<file path="src/rtl/riscv_pkg.sv">
// rtl/riscv_pkg.sv - shared types and encodings for the multi-cycle RV32I control path
package riscv_pkg;

  typedef enum logic [3:0] {
    S_FETCH,
    S_DECODE,
    S_MEMADR,
    S_MEMRD,
    S_MEMWB,
    S_MEMWR,
    S_EXEC_R,
    S_EXEC_I,
    S_ALUWB,
    S_BEQ,
    S_JAL,
    S_ILLEGAL
  } state_t;

  localparam logic [6:0] OP_LOAD   = 7'b0000011;
  localparam logic [6:0] OP_STORE  = 7'b0100011;
  localparam logic [6:0] OP_R      = 7'b0110011;
  localparam logic [6:0] OP_I      = 7'b0010011;
  localparam logic [6:0] OP_BRANCH = 7'b1100011;
  localparam logic [6:0] OP_JAL    = 7'b1101111;

  localparam logic [1:0] ALU_OP_ADD   = 2'b00;
  localparam logic [1:0] ALU_OP_SUB   = 2'b01;
  localparam logic [1:0] ALU_OP_FUNCT = 2'b10;

  localparam logic [1:0] SRC_A_PC    = 2'b00;
  localparam logic [1:0] SRC_A_OLDPC = 2'b01;
  localparam logic [1:0] SRC_A_RS1   = 2'b10;

  localparam logic [1:0] SRC_B_RS2  = 2'b00;
  localparam logic [1:0] SRC_B_IMM  = 2'b01;
  localparam logic [1:0] SRC_B_FOUR = 2'b10;

  localparam logic [1:0] RES_ALUOUT  = 2'b00;
  localparam logic [1:0] RES_MEMDATA = 2'b01;
  localparam logic [1:0] RES_ALU     = 2'b10;

  // Control word produced by the state decoder; retire marks the instruction's last edge.
  typedef struct packed {
    logic       mem_req;
    logic       mem_we;
    logic       adr_src;
    logic       ir_write;
    logic       pc_write;
    logic       reg_write;
    logic [1:0] alu_src_a;
    logic [1:0] alu_src_b;
    logic [1:0] alu_op;
    logic [1:0] result_src;
    logic       retire;
  } ctrl_t;

endpackage

</file>
<file path="src/rtl/riscv_mc_outdec.sv">
// rtl/riscv_mc_outdec.sv - combinational state-to-control-word decoder
import riscv_pkg::*;

module riscv_mc_outdec (
  input  state_t     state,
  input  logic       mem_ready,
  input  logic       zero,
  output ctrl_t      ctrl
);

  always_comb begin
    ctrl = '0;
    case (state)
      S_FETCH: begin
        ctrl.mem_req    = 1'b1;
        ctrl.alu_src_a  = SRC_A_PC;
        ctrl.alu_src_b  = SRC_B_FOUR;
        ctrl.alu_op     = ALU_OP_ADD;
        ctrl.result_src = RES_ALU;
        ctrl.ir_write   = mem_ready;
        ctrl.pc_write   = mem_ready;
      end
      S_DECODE: begin
        ctrl.alu_src_a = SRC_A_OLDPC;
        ctrl.alu_src_b = SRC_B_IMM;
      end
      S_MEMADR: begin
        ctrl.alu_src_a = SRC_A_RS1;
        ctrl.alu_src_b = SRC_B_IMM;
      end
      S_MEMRD: begin
        ctrl.mem_req = 1'b1;
        ctrl.adr_src = 1'b1;
      end
      S_MEMWB: begin
        ctrl.result_src = RES_MEMDATA;
        ctrl.reg_write  = 1'b1;
        ctrl.retire     = 1'b1;
      end
      S_MEMWR: begin
        ctrl.mem_req = 1'b1;
        ctrl.mem_we  = 1'b1;
        ctrl.adr_src = 1'b1;
        ctrl.retire  = mem_ready;
      end
      S_EXEC_R: begin
        ctrl.alu_src_a = SRC_A_RS1;
        ctrl.alu_src_b = SRC_B_RS2;
        ctrl.alu_op    = ALU_OP_FUNCT;
      end
      S_EXEC_I: begin
        ctrl.alu_src_a = SRC_A_RS1;
        ctrl.alu_src_b = SRC_B_IMM;
        ctrl.alu_op    = ALU_OP_FUNCT;
      end
      S_ALUWB: begin
        ctrl.result_src = RES_ALUOUT;
        ctrl.reg_write  = 1'b1;
        ctrl.retire     = 1'b1;
      end
      S_BEQ: begin
        // Only beq exists, so the branch is taken purely on the ALU zero flag.
        ctrl.alu_src_a  = SRC_A_RS1;
        ctrl.alu_src_b  = SRC_B_RS2;
        ctrl.alu_op     = ALU_OP_SUB;
        ctrl.result_src = RES_ALUOUT;
        ctrl.pc_write   = zero;
        ctrl.retire     = 1'b1;
      end
      S_JAL: begin
        ctrl.alu_src_a = SRC_A_OLDPC;
        ctrl.alu_src_b = SRC_B_FOUR;
        ctrl.alu_op    = ALU_OP_ADD;
        ctrl.pc_write  = 1'b1;
      end
      default: ctrl = '0;
    endcase
  end

endmodule

</file>
<file path="src/rtl/riscv_mc_ctrl.sv">
// rtl/riscv_mc_ctrl.sv - main control FSM for the multi-cycle RV32I core
import riscv_pkg::*;

module riscv_mc_ctrl #(
  parameter int CNT_W = 32
) (
  input  logic             clk,
  input  logic             rst,
  input  logic [6:0]       opcode,
  input  logic [2:0]       funct3,
  input  logic             funct7b5,
  input  logic             zero,
  input  logic             mem_ready,
  output logic             mem_req,
  output logic             mem_we,
  output logic             adr_src,
  output logic             ir_write,
  output logic             pc_write,
  output logic             reg_write,
  output logic [1:0]       alu_src_a,
  output logic [1:0]       alu_src_b,
  output logic [1:0]       alu_op,
  output logic [1:0]       result_src,
  output logic             halt,
  output logic [CNT_W-1:0] instr_retired
);

  state_t           state, state_n;
  ctrl_t            ctrl;
  logic             halt_q;
  logic [CNT_W-1:0] retired_q;

  // ALU decoding of funct fields lives in the ALU decoder, not here.
  logic unused_funct;
  assign unused_funct = ^{funct3, funct7b5};

  riscv_mc_outdec u_outdec (
    .state     (state),
    .mem_ready (mem_ready),
    .zero      (zero),
    .ctrl      (ctrl)
  );

  always_comb begin
    state_n = state;
    case (state)
      S_FETCH:  if (mem_ready) state_n = S_DECODE;
      S_DECODE: begin
        case (opcode)
          OP_LOAD, OP_STORE: state_n = S_MEMADR;
          OP_R:              state_n = S_EXEC_R;
          OP_I:              state_n = S_EXEC_I;
          OP_BRANCH:         state_n = S_BEQ;
          OP_JAL:            state_n = S_JAL;
          default:           state_n = S_ILLEGAL;
        endcase
      end
      S_MEMADR: state_n = (opcode == OP_LOAD) ? S_MEMRD : S_MEMWR;
      S_MEMRD:  if (mem_ready) state_n = S_MEMWB;
      S_MEMWB:  state_n = S_FETCH;
      S_MEMWR:  if (mem_ready) state_n = S_FETCH;
      S_EXEC_R: state_n = S_ALUWB;
      S_EXEC_I: state_n = S_ALUWB;
      S_ALUWB:  state_n = S_FETCH;
      S_BEQ:    state_n = S_FETCH;
      S_JAL:    state_n = S_ALUWB;
      default:  state_n = S_ILLEGAL;
    endcase
  end

  always_ff @(posedge clk) begin
    if (rst) begin
      state     <= S_FETCH;
      halt_q    <= 1'b0;
      retired_q <= '0;
    end else begin
      state <= state_n;
      if (state_n == S_ILLEGAL) halt_q <= 1'b1;
      if (ctrl.retire) retired_q <= retired_q + CNT_W'(1);
    end
  end

  // Reset forces every control output low at once so an in-flight access is abandoned.
  assign mem_req       = ctrl.mem_req   & ~rst;
  assign mem_we        = ctrl.mem_we    & ~rst;
  assign adr_src       = ctrl.adr_src   & ~rst;
  assign ir_write      = ctrl.ir_write  & ~rst;
  assign pc_write      = ctrl.pc_write  & ~rst;
  assign reg_write     = ctrl.reg_write & ~rst;
  assign alu_src_a     = rst ? 2'b00 : ctrl.alu_src_a;
  assign alu_src_b     = rst ? 2'b00 : ctrl.alu_src_b;
  assign alu_op        = rst ? 2'b00 : ctrl.alu_op;
  assign result_src    = rst ? 2'b00 : ctrl.result_src;
  assign halt          = halt_q & ~rst;
  assign instr_retired = retired_q;

endmodule

</file>
<file path="config.mk">
export PLATFORM = asap7
export DESIGN_NAME = riscv_mc_ctrl
export DESIGN_NICKNAME = d
export VERILOG_FILES = /design/src/rtl/riscv_pkg.sv /design/src/rtl/riscv_mc_outdec.sv /design/src/rtl/riscv_mc_ctrl.sv
export SDC_FILE = /design/constraint.sdc
export NUM_CORES = 1
export LEC_CHECK = 0
export ABC_AREA = 1
export BUFFER_PORTS_ARGS = -buffer_cell BUFx3_ASAP7_75t_R
export CAP_MARGIN = 20
export CORE_MARGIN = 1
export CORE_UTILIZATION = 50
export CORNER = WC
export CTS_CLUSTER_DIAMETER = 5
export DETAILED_ROUTE_END_ITERATION = 12
export PLACE_DENSITY = 0.71
export SYNTH_ARGS = -nofsm -noshare
export SYNTH_HDL_FRONTEND = slang
export SYNTH_SLANG_ARGS = --single-unit
export TNS_END_PERCENT = 100
</file>
<file path="constraint.sdc">
# times in ps, capacitances in fF
create_clock -name clk -period 460 [get_ports clk]
set_input_delay 0 -clock clk [delete_from_list [all_inputs] [get_ports clk]]
set_output_delay 0 -clock clk [all_outputs]
set_load 1 [all_outputs]
</file>
==> run metrics, run 1 <==
status completed; largest net degree at the start of global routing 22; CTS tree built; Yosys warning count 1; Worst-path clk slew 53 ps; Initial Utilization 50.7%; initial drt markers 46; Area contributors post-synth DFFHQNx1, NOR2x1, NAND2x1; most used standard cell by instance count after synthesis INVx1; Placed Cells incl. Taps 478; most instantiated cells after synthesis INVx1, NOR2x1, DFFHQNx1, NAND2x1, AND3x1; Worst Slack Setup Final 13.8 ps; ratio of cells with drive above 1 in the final layout 37.7%; TNS Setup 0 ps; vias in the first global route 3038; P&R area growth vs syn 22.3%; max_slew headroom 33.3%; Setup WS pre-CTS 3.33 ps; end of the critical path pc_write; via count 3142; final setup vio count 0; placer congestion estimate 0.548; # rows 33; vias per inst between 6 and 7; sequential share of the synthesized area 26.6%; CP arrival 446 ps; ys async rst share 0%; unrepaired setup endpoints after global routing no; ANT cells 0; fin. max-slew vios 0; die area 121 um2; post-layout net count 449; core area 79.9 um2; Worst-Skew Late Latency between 80 and 90 ps; reg2reg setup slack about 15 ps; Routed WL roughly 790 um; critical path type reg2out; Top Ports 62; wire length per cell 1.57 um; gr ovfl total 0; Util after Layout 62.0%; total of max-cap violations 0; Reg-to-Reg Start state[1]; Req. time, crit path 460 ps; CTS HTree Levels 2; Post-Synthesis Cells 350; Root Buffer BUFx2; drt first pass iters 2; die width ~11 um; mapped cell area 40.5 um2; Final Critical Period 446 ps; Worst-Margin Slew ~210 ps; Synth top area share 26.6%; Cell Count, Final, Fillers Out ~500; Worst Path Max Fanout 5; final worst path period share 97.0%; flops & latches, synth 37; Synth area leader DFFHQNx1; Setup crit start kind register; Post-synth top flop DFFHQNx1; reg2reg path depth 8; RR Endpoint instr_retired[18]; HP Class in2reg; # port buffers 57; Routed Antenna Nets 0; Post-route DRC 0; power per cell area 5130 mW/mm2; clock skew between 9 and 10 ps; Num CTS Buffers 5; Worst setup EP type output port; worst vdd ir between 1.5 and 2 mV; Vert. Die Dim 11 um; GRT Total Usage under 10%; Fmax achieved 2.24 GHz; Syn Nets 365; Hold Fails Final Rpt 0; Clock Tree Buf Depth 2; post-DP HPWL 622 um; Yosys cell types 34; global-route wire length before repair approximately 1300 um; Sink Count 37; syn_area_per_cell between 0.1 and 0.15 um2; P_leak 688 nW; crit path launch state[1]
[worst max-delay path, stage by stage (launching register included)]
cell,delay (ps)
DFFHQNx1,110
BUFx3,43
NAND2x1,36
NOR2x1,53
AO32x1,60
OA21x2,37
BUFx3,28
[cells by family after synthesis]
logic type / synth area share [%]
AOI/OAI and AO/OA: 17.2
xor gates and xnor gates: 2.38
buffers and inverters: 8.71
DFF: 26.6
and+or+nand+nor: 45.0
[worst min path at each step]
| stage | to | slack (ps) | depth (start not counted) | from |
|---|---|---|---|---|
| 3_3_place_gp | instr_retired[5] | 66 | 4 | rst |
| 4_1_cts | state[2] | 0.6 | 4 | opcode[4] |
| 2_1_floorplan | ir_write | 21 | 1 | mem_ready |
| 3_5_place_dp | instr_retired[5] | 67 | 4 | rst |
| 5_1_grt | state[2] | 1 | 4 | opcode[4] |
| 6_report | state[2] | 3 | 4 | opcode[4] |
[power by group]
group / internal, mW / switching, mW
Sequential: 0.0826 / 0.00610
Clock: 0.0142 / 0.0264
Combinational: 0.0569 / 0.0673
Total: 0.154 / 0.0998
[registers in the layout, indices dropped and copies added (netlist names)]
name	count
halt_q	1
state	4
instr_retired	32
[cell type report]
class,count,area [um2]
Clock buffer,7,0.554
Clock inverter,1,0.0729
Fill cell,454,30.3
Inverter,59,2.76
Multi-Input combinational cell,246,26.2
Sequential cell,37,10.8
Tap cell,66,1.92
Timing Repair Buffer,85,7.20
[repair_timing]
item	CTS	global route
setup buffers	2	7
resized for setup	1	2
pin swaps	1	3
hold endpoints to repair	9	0
hold buffers	6	0
endpoints found under the setup margin	3	10
cloned	0	0
[metal layers]
layer / part of all wire (%) / vias up / wire [um] / track usage (%)
M1: - / 1286 / - / -
M2: 40 / 1699 / 315 / 17.3
M3: 49 / 124 / 387 / 16.9
M4: 7.4 / 33 / 58 / 2.97
M5: 3.2 / 0 / 25 / 2.20
M6: 0 / 0 / 0 / 0
M7: 0 / - / 0 / 0
[cells in the final DEF, fill, tap and decap left out, types with 2 or more instances in the layout]
| cell | instances |
|---|---|
| NAND2x1 | 32 |
| AOI21x1 | 17 |
| NOR3x1 | 7 |
| AND3x2 | 2 |
| OAI21x1 | 16 |
| BUFx3 | 59 |
| DFFHQNx1 | 37 |
| NOR2x1 | 47 |
| BUFx2 | 30 |
| AND4x2 | 2 |
| AND3x1 | 25 |
| NOR2x2 | 10 |
| OA21x2 | 15 |
| AND2x2 | 22 |
| INVx2 | 4 |
| NAND2x2 | 3 |
| AO21x1 | 12 |
| OR4x1 | 2 |
| OR3x1 | 6 |
| AND4x1 | 4 |
| XOR2x2 | 5 |
| NAND3x1 | 10 |
| INVx1 | 53 |
| BUFx6f | 2 |
| NOR3x2 | 2 |
[per-stage QoR]
step | hold slack [ps] | cell area (um2) | total power, mW
detailed placement | 67.4 | 47.6 | 0.200
global placement | 66.2 | 47.6 | 0.199
floorplan | 21.1 | 40.5 | 0.178
CTS | 0.590 | 48.8 | 0.243
finish | 2.83 | 49.5 | 0.254
global route | 1.24 | 49.5 | 0.263
(Power assumes the default switching activity.)
==> inputs of run 2 (changes only) <==
--- a/config.mk
+++ b/config.mk
@@ -8,6 +8,7 @@
 export ABC_AREA = 1
 export BUFFER_PORTS_ARGS = -buffer_cell BUFx3_ASAP7_75t_R
 export CAP_MARGIN = 20
+export CORE_ASPECT_RATIO = 1.25
 export CORE_MARGIN = 1
 export CORE_UTILIZATION = 50
 export CORNER = WC
@@ -16,5 +17,7 @@
 export PLACE_DENSITY = 0.71
 export SYNTH_ARGS = -nofsm -noshare
 export SYNTH_HDL_FRONTEND = slang
+export SYNTH_HIERARCHICAL = 1
+export SYNTH_MINIMUM_KEEP_SIZE = 0
 export SYNTH_SLANG_ARGS = --single-unit
 export TNS_END_PERCENT = 100
==> run 2 against run 1 <==
Sequential share of layout area down 1.4 points. Sequential power down 3.3%. Highest routed layer unchanged. Clock power up 15%. Routed wire length down 0.13%. Synthesized cell count up 9.1%. Register-to-register slack worse by 3 ps. Setup slack worse by 2.0 ps. Via count down 1.2%. Cell count up 8.2%. Count of clock-buffer cells in the layout unchanged. Global-route usage down 0.28 points.
==> run metrics, run 2 <==
unrepaired setup endpoints after global routing yes; CTS tree built; Num CTS Buffers 5; Reg-to-Reg Start state[0]; Final Critical Period approximately 450 ps; Fmax achieved around 2.2 GHz; Yosys warning count 33; vias in the first global route 3083; most instantiated cells after synthesis INVx1, NOR2x1, NAND2x1, DFFHQNx1, AND2x2; end of the critical path instr_retired[31]; Util after Layout 62.6%; Setup crit start kind register; largest net degree at the start of global routing 35; ys async rst share 0%; status completed; # port buffers 57; reg2reg setup slack approximately 12 ps; HP Class in2reg; Pwr Total 0.262 mW; post-synthesis adder-cell area fraction less than 1%; initial drt markers 40; TNS Setup 0 ps; fin. max-slew vios 0; Sink Count 37; Worst-Skew Late Latency 81 ps; placer congestion estimate between 0.5 and 0.6; final setup vio count 0; drt first pass iters 3; M3 Routed Length 424 um; Routed Antenna Nets 0; CP arrival 508 ps; Root Buffer BUFx2; Worst-path clk slew 57 ps; simple-gate portion of the synthesized area approximately half; syn_area_per_cell 0.113 um2; Post-route DRC 0; top layer in use M5; Yosys cell types 28; wire length per cell 1.45 um; global-route wire length before repair 1330 um; gr ovfl total 0; mapped cell area around 43 um2; GRT Total Usage 7.85%; via count 3105; critical path type reg2reg; Worst setup EP type register; # rows 38; reg2reg path depth 12; Cell Count, Final, Fillers Out 542; xor/xnor cell area share of the yosys netlist 0%; Vert. Die Dim between 10 and 15 um; max FFs per register 32; Synth top area share between 20 and 30%; post-DP HPWL 633 um; Hold Fails Final Rpt 0; Worst-Margin Slew 230 ps; delay of the slowest critical-path stage 97 ps; Req. time, crit path 520 ps; Placed Cells incl. Taps 515; post-synthesis compound-gate area fraction 13.9%; most frequent cells in the layout INVx1, BUFx3, NOR2x1; ANT cells 0; P_leak 709 nW; power per cell area 4930 mW/mm2; core area 84.8 um2; die width ~10 um; Post-Synthesis Cells 382; worst vdd ir 1.59 mV; Post-synth top flop DFFHQNx1; max_slew headroom 28.1%; flops & latches, synth 37; sequential share of the synthesized area 25.0%; Top Ports 62; total length of routed M4 wires ~43 um; largest family of logic cells by synthesized area simple AND/OR/NAND/NOR gates; crit path launch state[0]; Clock Tree Buf Depth 2; Area contributors post-synth DFFHQNx1, NOR2x1, NAND2x1; total of max-cap violations 0; most used standard cell by instance count after synthesis INVx1; RR Endpoint instr_retired[31]; P&R area growth vs syn 23.1%; Worst Path Max Fanout 10; Worst Slack Setup Final 11.8 ps; wire length on M2 292 um; crit path max-delay cell type DFFHQNx1; Synth area leader DFFHQNx1; post-layout net count 480; clock skew around 9.3 ps; vias per inst around 5.7; final worst path period share 97.4%; ratio of cells with drive above 1 in the final layout between 30% and 40%; Setup WS pre-CTS roughly 4.5 ps; CTS HTree Levels 2; Routed WL 785 um; Initial Utilization 50.8%; Syn Nets 397; crit path cell chain INVx2 > INVx3 > NOR2x2 > NAND3x1 > NAND3x1 > BUFx6f > INVx5 > NOR2x1 > AND4x1 > NAND2x1 > AND2x2 > NOR2x1; die area 128 um2
-- run 2: changes by cell type after synthesis, moves of 5 or more --
cell and delta:
NAND2x2 +8, NOR3x1 +5, INVx2 +7, XOR2x2 -5, AND2x2 +6, NAND3x1 +6, INVx1 +10, NAND2x1 +12
OA21x2 -10
-- run 2: layout make-up --
type | instances | area (um2)
clock buffers | 7 | 0.685
clock inverters | 1 | 0.102
fillers | 514 | 31.7
inverters | 76 | 3.70
multi-input cells | 258 | 28.3
flip-flops and latches | 37 | 10.8
well taps | 76 | 2.22
repair buffers | 87 | 7.25
-- run 2: how the worst min path moves through the flow --
stage | from | end | slack (ps) | depth (start not counted)
final | opcode[4] | halt_q | 7 | 6
after global routing | opcode[5] | state[2] | 5 | 6
after CTS | opcode[4] | halt_q | 5 | 6
after detailed placement | opcode[6] | state[3] | 49 | 3
after global placement | opcode[6] | state[3] | 49 | 3
after floorplan | opcode[6] | state[3] | 17 | 2
-- run 2: metal layers --
layer,global-route usage [%],vias up
M3,18.0,112
M7,0,-
M6,0,0
M4,2.20,31
M1,-,1345
M5,2.16,0
M2,15.5,1617
-- run 2: power breakdown --
part	switching [mW]	internal (mW)	leakage (nW)
clock	0.0264	0.0201	12.6
combinational	0.0678	0.0609	603
sequential	0.00358	0.0823	93.5
total	0.0978	0.163	709
-- run 2: kinds of logic after synthesis --
logic type	Yosys count
simple gates	205
buf+inv	87
compound gates	52
flops	37
fa+ha+maj	1
-- run 2: per-stage QoR --
step	hold slack, ps	area [um2]
floorplan	16.8	43.5
finish	6.90	53.1
global route	4.50	53.1
CTS	4.76	52.5
detailed placement	49.0	50.7
global placement	49.4	50.7
-- run 2: critical path, delay by kind of cell, from the launching register on --
kind          cells  cell delay, ps
simple gates      8             210
buf+inv           4             116
flops             1              97
-- run 2: timing repair --
action                                  CTS  global route
pin swaps                                 1             1
cloned                                    0             0
endpoints found under the hold margin    17             0
endpoints found under the setup margin    3             7
setup buffers                             5             5
resized for setup                         0             4
hold buffers                              9             0
==> inputs of run 3 (changes only) <==
--- a/config.mk
+++ b/config.mk
@@ -5,7 +5,6 @@
 export SDC_FILE = /design/constraint.sdc
 export NUM_CORES = 1
 export LEC_CHECK = 0
-export ABC_AREA = 1
 export BUFFER_PORTS_ARGS = -buffer_cell BUFx3_ASAP7_75t_R
 export CAP_MARGIN = 20
 export CORE_ASPECT_RATIO = 1.25
@@ -14,7 +13,7 @@
 export CORNER = WC
 export CTS_CLUSTER_DIAMETER = 5
 export DETAILED_ROUTE_END_ITERATION = 12
-export PLACE_DENSITY = 0.71
+export PLACE_DENSITY = 0.73
 export SYNTH_ARGS = -nofsm -noshare
 export SYNTH_HDL_FRONTEND = slang
 export SYNTH_HIERARCHICAL = 1
==> constraint.sdc (replaced) <==
# times in ps, capacitances in fF
create_clock -name clk -period 490 [get_ports clk]
set_input_delay 0 -clock clk [delete_from_list [all_inputs] [get_ports clk]]
set_output_delay 0 -clock clk [all_outputs]
set_load 1 [all_outputs]
==> run 3 against run 2 <==
The run now ends with setup timing unresolved. Combinational power shrank 51%. Area after synthesis shrank 20%. Count of clock-buffer cells in the layout did not move. Largest power group is now sequential cells. Highest routed layer unchanged.
==> run metrics, run 3 <==
placer congestion estimate 0.563; CTS HTree Levels 2; Pwr Total 0.173 mW; Initial Utilization 51.1%; post-DP HPWL 473 um; Worst-Skew Late Latency 76 ps; Routed WL just under 600 um; failing checks setup timing; total length of routed M4 wires 45 um; Hold Fails Final Rpt 0; CP arrival 552 ps; die area 107 um2; # rows 34; Root Buffer BUFx2; commonest non-fill, non-tap cell in the layout BUFx3; Worst-Margin Slew 233 ps; ANT cells 0; ys async rst share 0%; Final Critical Period 496 ps; Yosys warning count 33; Synth top area share 31.1%; most instantiated cells after synthesis INVx1, AND2x2, DFFHQNx1, OR3x1, AND3x1; most frequent cells in the layout BUFx3, BUFx2, INVx1; drt first pass iters 4; P_leak 694 nW; Worst Path Max Fanout 6; P&R area growth vs syn 24.6%; vias per inst 5.82; crit path cell chain INVx3 > INVx2 > OA211x2 > OA21x2 > INVx2 > OR4x2 > BUFx6f > OR5x1 > XNOR2x1 > AND2x2; max_slew headroom 27.2%; worst vdd ir 1.15 mV; Area contributors post-synth DFFHQNx1, AND2x2, INVx1; vias in the first global route 2562; power per cell area 4010 mW/mm2; Post-Synthesis Cells 295; CP top delay family simple AND/OR/NAND/NOR gates; post-layout net count a little under 400; initial drt markers 44; Int Power roughly 0.12 mW; Worst setup EP type register; Req. time, crit path 546 ps; core area 67.9 um2; Worst-path clk slew approximately 48 ps; Sink Count 37; Post-synth top flop DFFHQNx1; final setup vio count 3; Top Ports 62; Yosys cell types 36; mapped cell area roughly 35 um2; sequential share of the synthesized area 31.1%; Num CTS Buffers 5; fin. max-slew vios 0; ratio of cells with drive above 1 in the final layout around 52%; post-CTS sizing 0; most used standard cell by instance count after synthesis INVx1; TNS Setup -10.5 ps; Setup WS pre-CTS around 0.0022 ps; global-route wire length before repair 1020 um; final worst path period share 101%; Gate power share 36.7%; switching power between 0.05 and 0.06 mW; largest net degree at the start of global routing between 50 and 60; status complete, but fails checks; via count 2592; Placed Area approximately 42 um2; crit path max-delay cell type DFFHQNx1; delay of the slowest critical-path stage approximately 98 ps; Setup crit start kind register; HP Class in2reg; Clk pwr share 19.7%; buffers and inverters on the worst path 4; flops & latches, synth 37; wire length on M2 219 um; Vert. Die Dim 11.3 um; max FFs per register 32; unrepaired setup endpoints after global routing yes; total of max-cap violations 0; Worst Slack Setup Final -5.84 ps; GRT Total Usage 7.16%; clock skew 6.74 ps; die width 9.45 um; post-route cell area 43.2 um2; M3 Routed Length 300 um; Routed Antenna Nets 0; wire length per cell 1.34 um; Syn Nets 310; gr ovfl total 0; Sw Share between 20% and 30%; register share of total power 43.5%; CTS tree built; Fmax achieved 2.02 GHz; Synth area leader DFFHQNx1; # port buffers 57; cell mode on critical path INVx2; Post-route DRC 0; syn_area_per_cell between 0.1 and 0.15 um2; Clock Tree Buf Depth 2; critical path type reg2reg
==> run 3: changes by cell type in the layout (fill, tap and decap cells not counted), sizes merged, moves of 7 or more <==
cell	previous run	this run
OR4	0	15
AND2	28	38
BUF	94	104
INV	77	50
NAND2	55	13
OAI21	16	5
OR5	0	7
AOI21	16	3
NAND3	18	0
XNOR2	0	17
OR3	4	21
NOR3	12	1
NOR2	61	6
==> run 3: per-stage QoR <==
step | cells | utilization [%] | hold slack [ps]
floorplan | 295 | - | -6.75
global placement | 429 | 61.9 | 22.6
detailed placement | 429 | 61.9 | 22.8
CTS | 442 | 63.3 | 1.91
global route | 445 | 63.7 | 3.21
finish | 445 | 63.7 | 6.02
==> run 3: final cells by class <==
class	instances	area, um2
well taps	68	1.98
flip-flops and latches	37	10.8
clock buffers	7	0.554
multi-input cells	186	19.4
repair buffers	97	8.05
fillers	409	24.7
inverters	50	2.43
==> run 3: what timing repair did <==
action / in CTS / in global routing
hold buffers: 4 / 0
endpoints found under the hold margin: 3 / 0
setup buffers: 2 / 3
pin swaps: 0 / 5
endpoints found under the setup margin: 3 / 10
==> run 3: kinds of logic after synthesis <==
group                      count (synthesis)  share of synthesized area, %
AOI/OAI and AO/OA                         33                          10.5
adders and majority gates                  1                         0.378
buffers and inverters                     72                          12.9
DFF                                       37                          31.1
and+or+nand+nor                          133                          35.9
xor gates and xnor gates                  19                          9.21
==> run 3: power by group through the flow <==
stage	Combinational (mW)	Clock, mW	Sequential (mW)
after floorplan	0.0503	0	0.0788
after global placement	0.0619	0	0.0785
after detailed placement	0.0622	0	0.0786
after CTS	0.0632	0.0349	0.0754
after global routing	0.0672	0.0364	0.0755
final	0.0637	0.0342	0.0754
==> run 3: path summary, 6_finish.rpt <==
check / start / slack [ps] / endpoint / cells past startpoint
setup reg to reg: state[3] / -6 / instr_retired[18] / 10
hold / removal: rst / 6 / state[3] / 5
hold reg to reg: halt_q / 104 / halt_q / 2
setup / recovery: state[3] / -6 / instr_retired[18] / 10
==> run 3: routing by layer <==
metal	GRT usage, %	part of all wire [%]	vias up
M1	-	-	1115
M2	14.1	37	1322
M3	15.5	50	115
M4	2.48	7.6	40
M5	2.74	5.2	0
M6	0	0	0
M7	0	0	-
==> run 3: worst reg2reg max path, delay by kind of cell (launching register included) <==
family,cells,stage delay (ps)
compound gates,2,75
xor+xnor,1,22
buf+inv,4,88
flops,1,98
simple gates,3,193
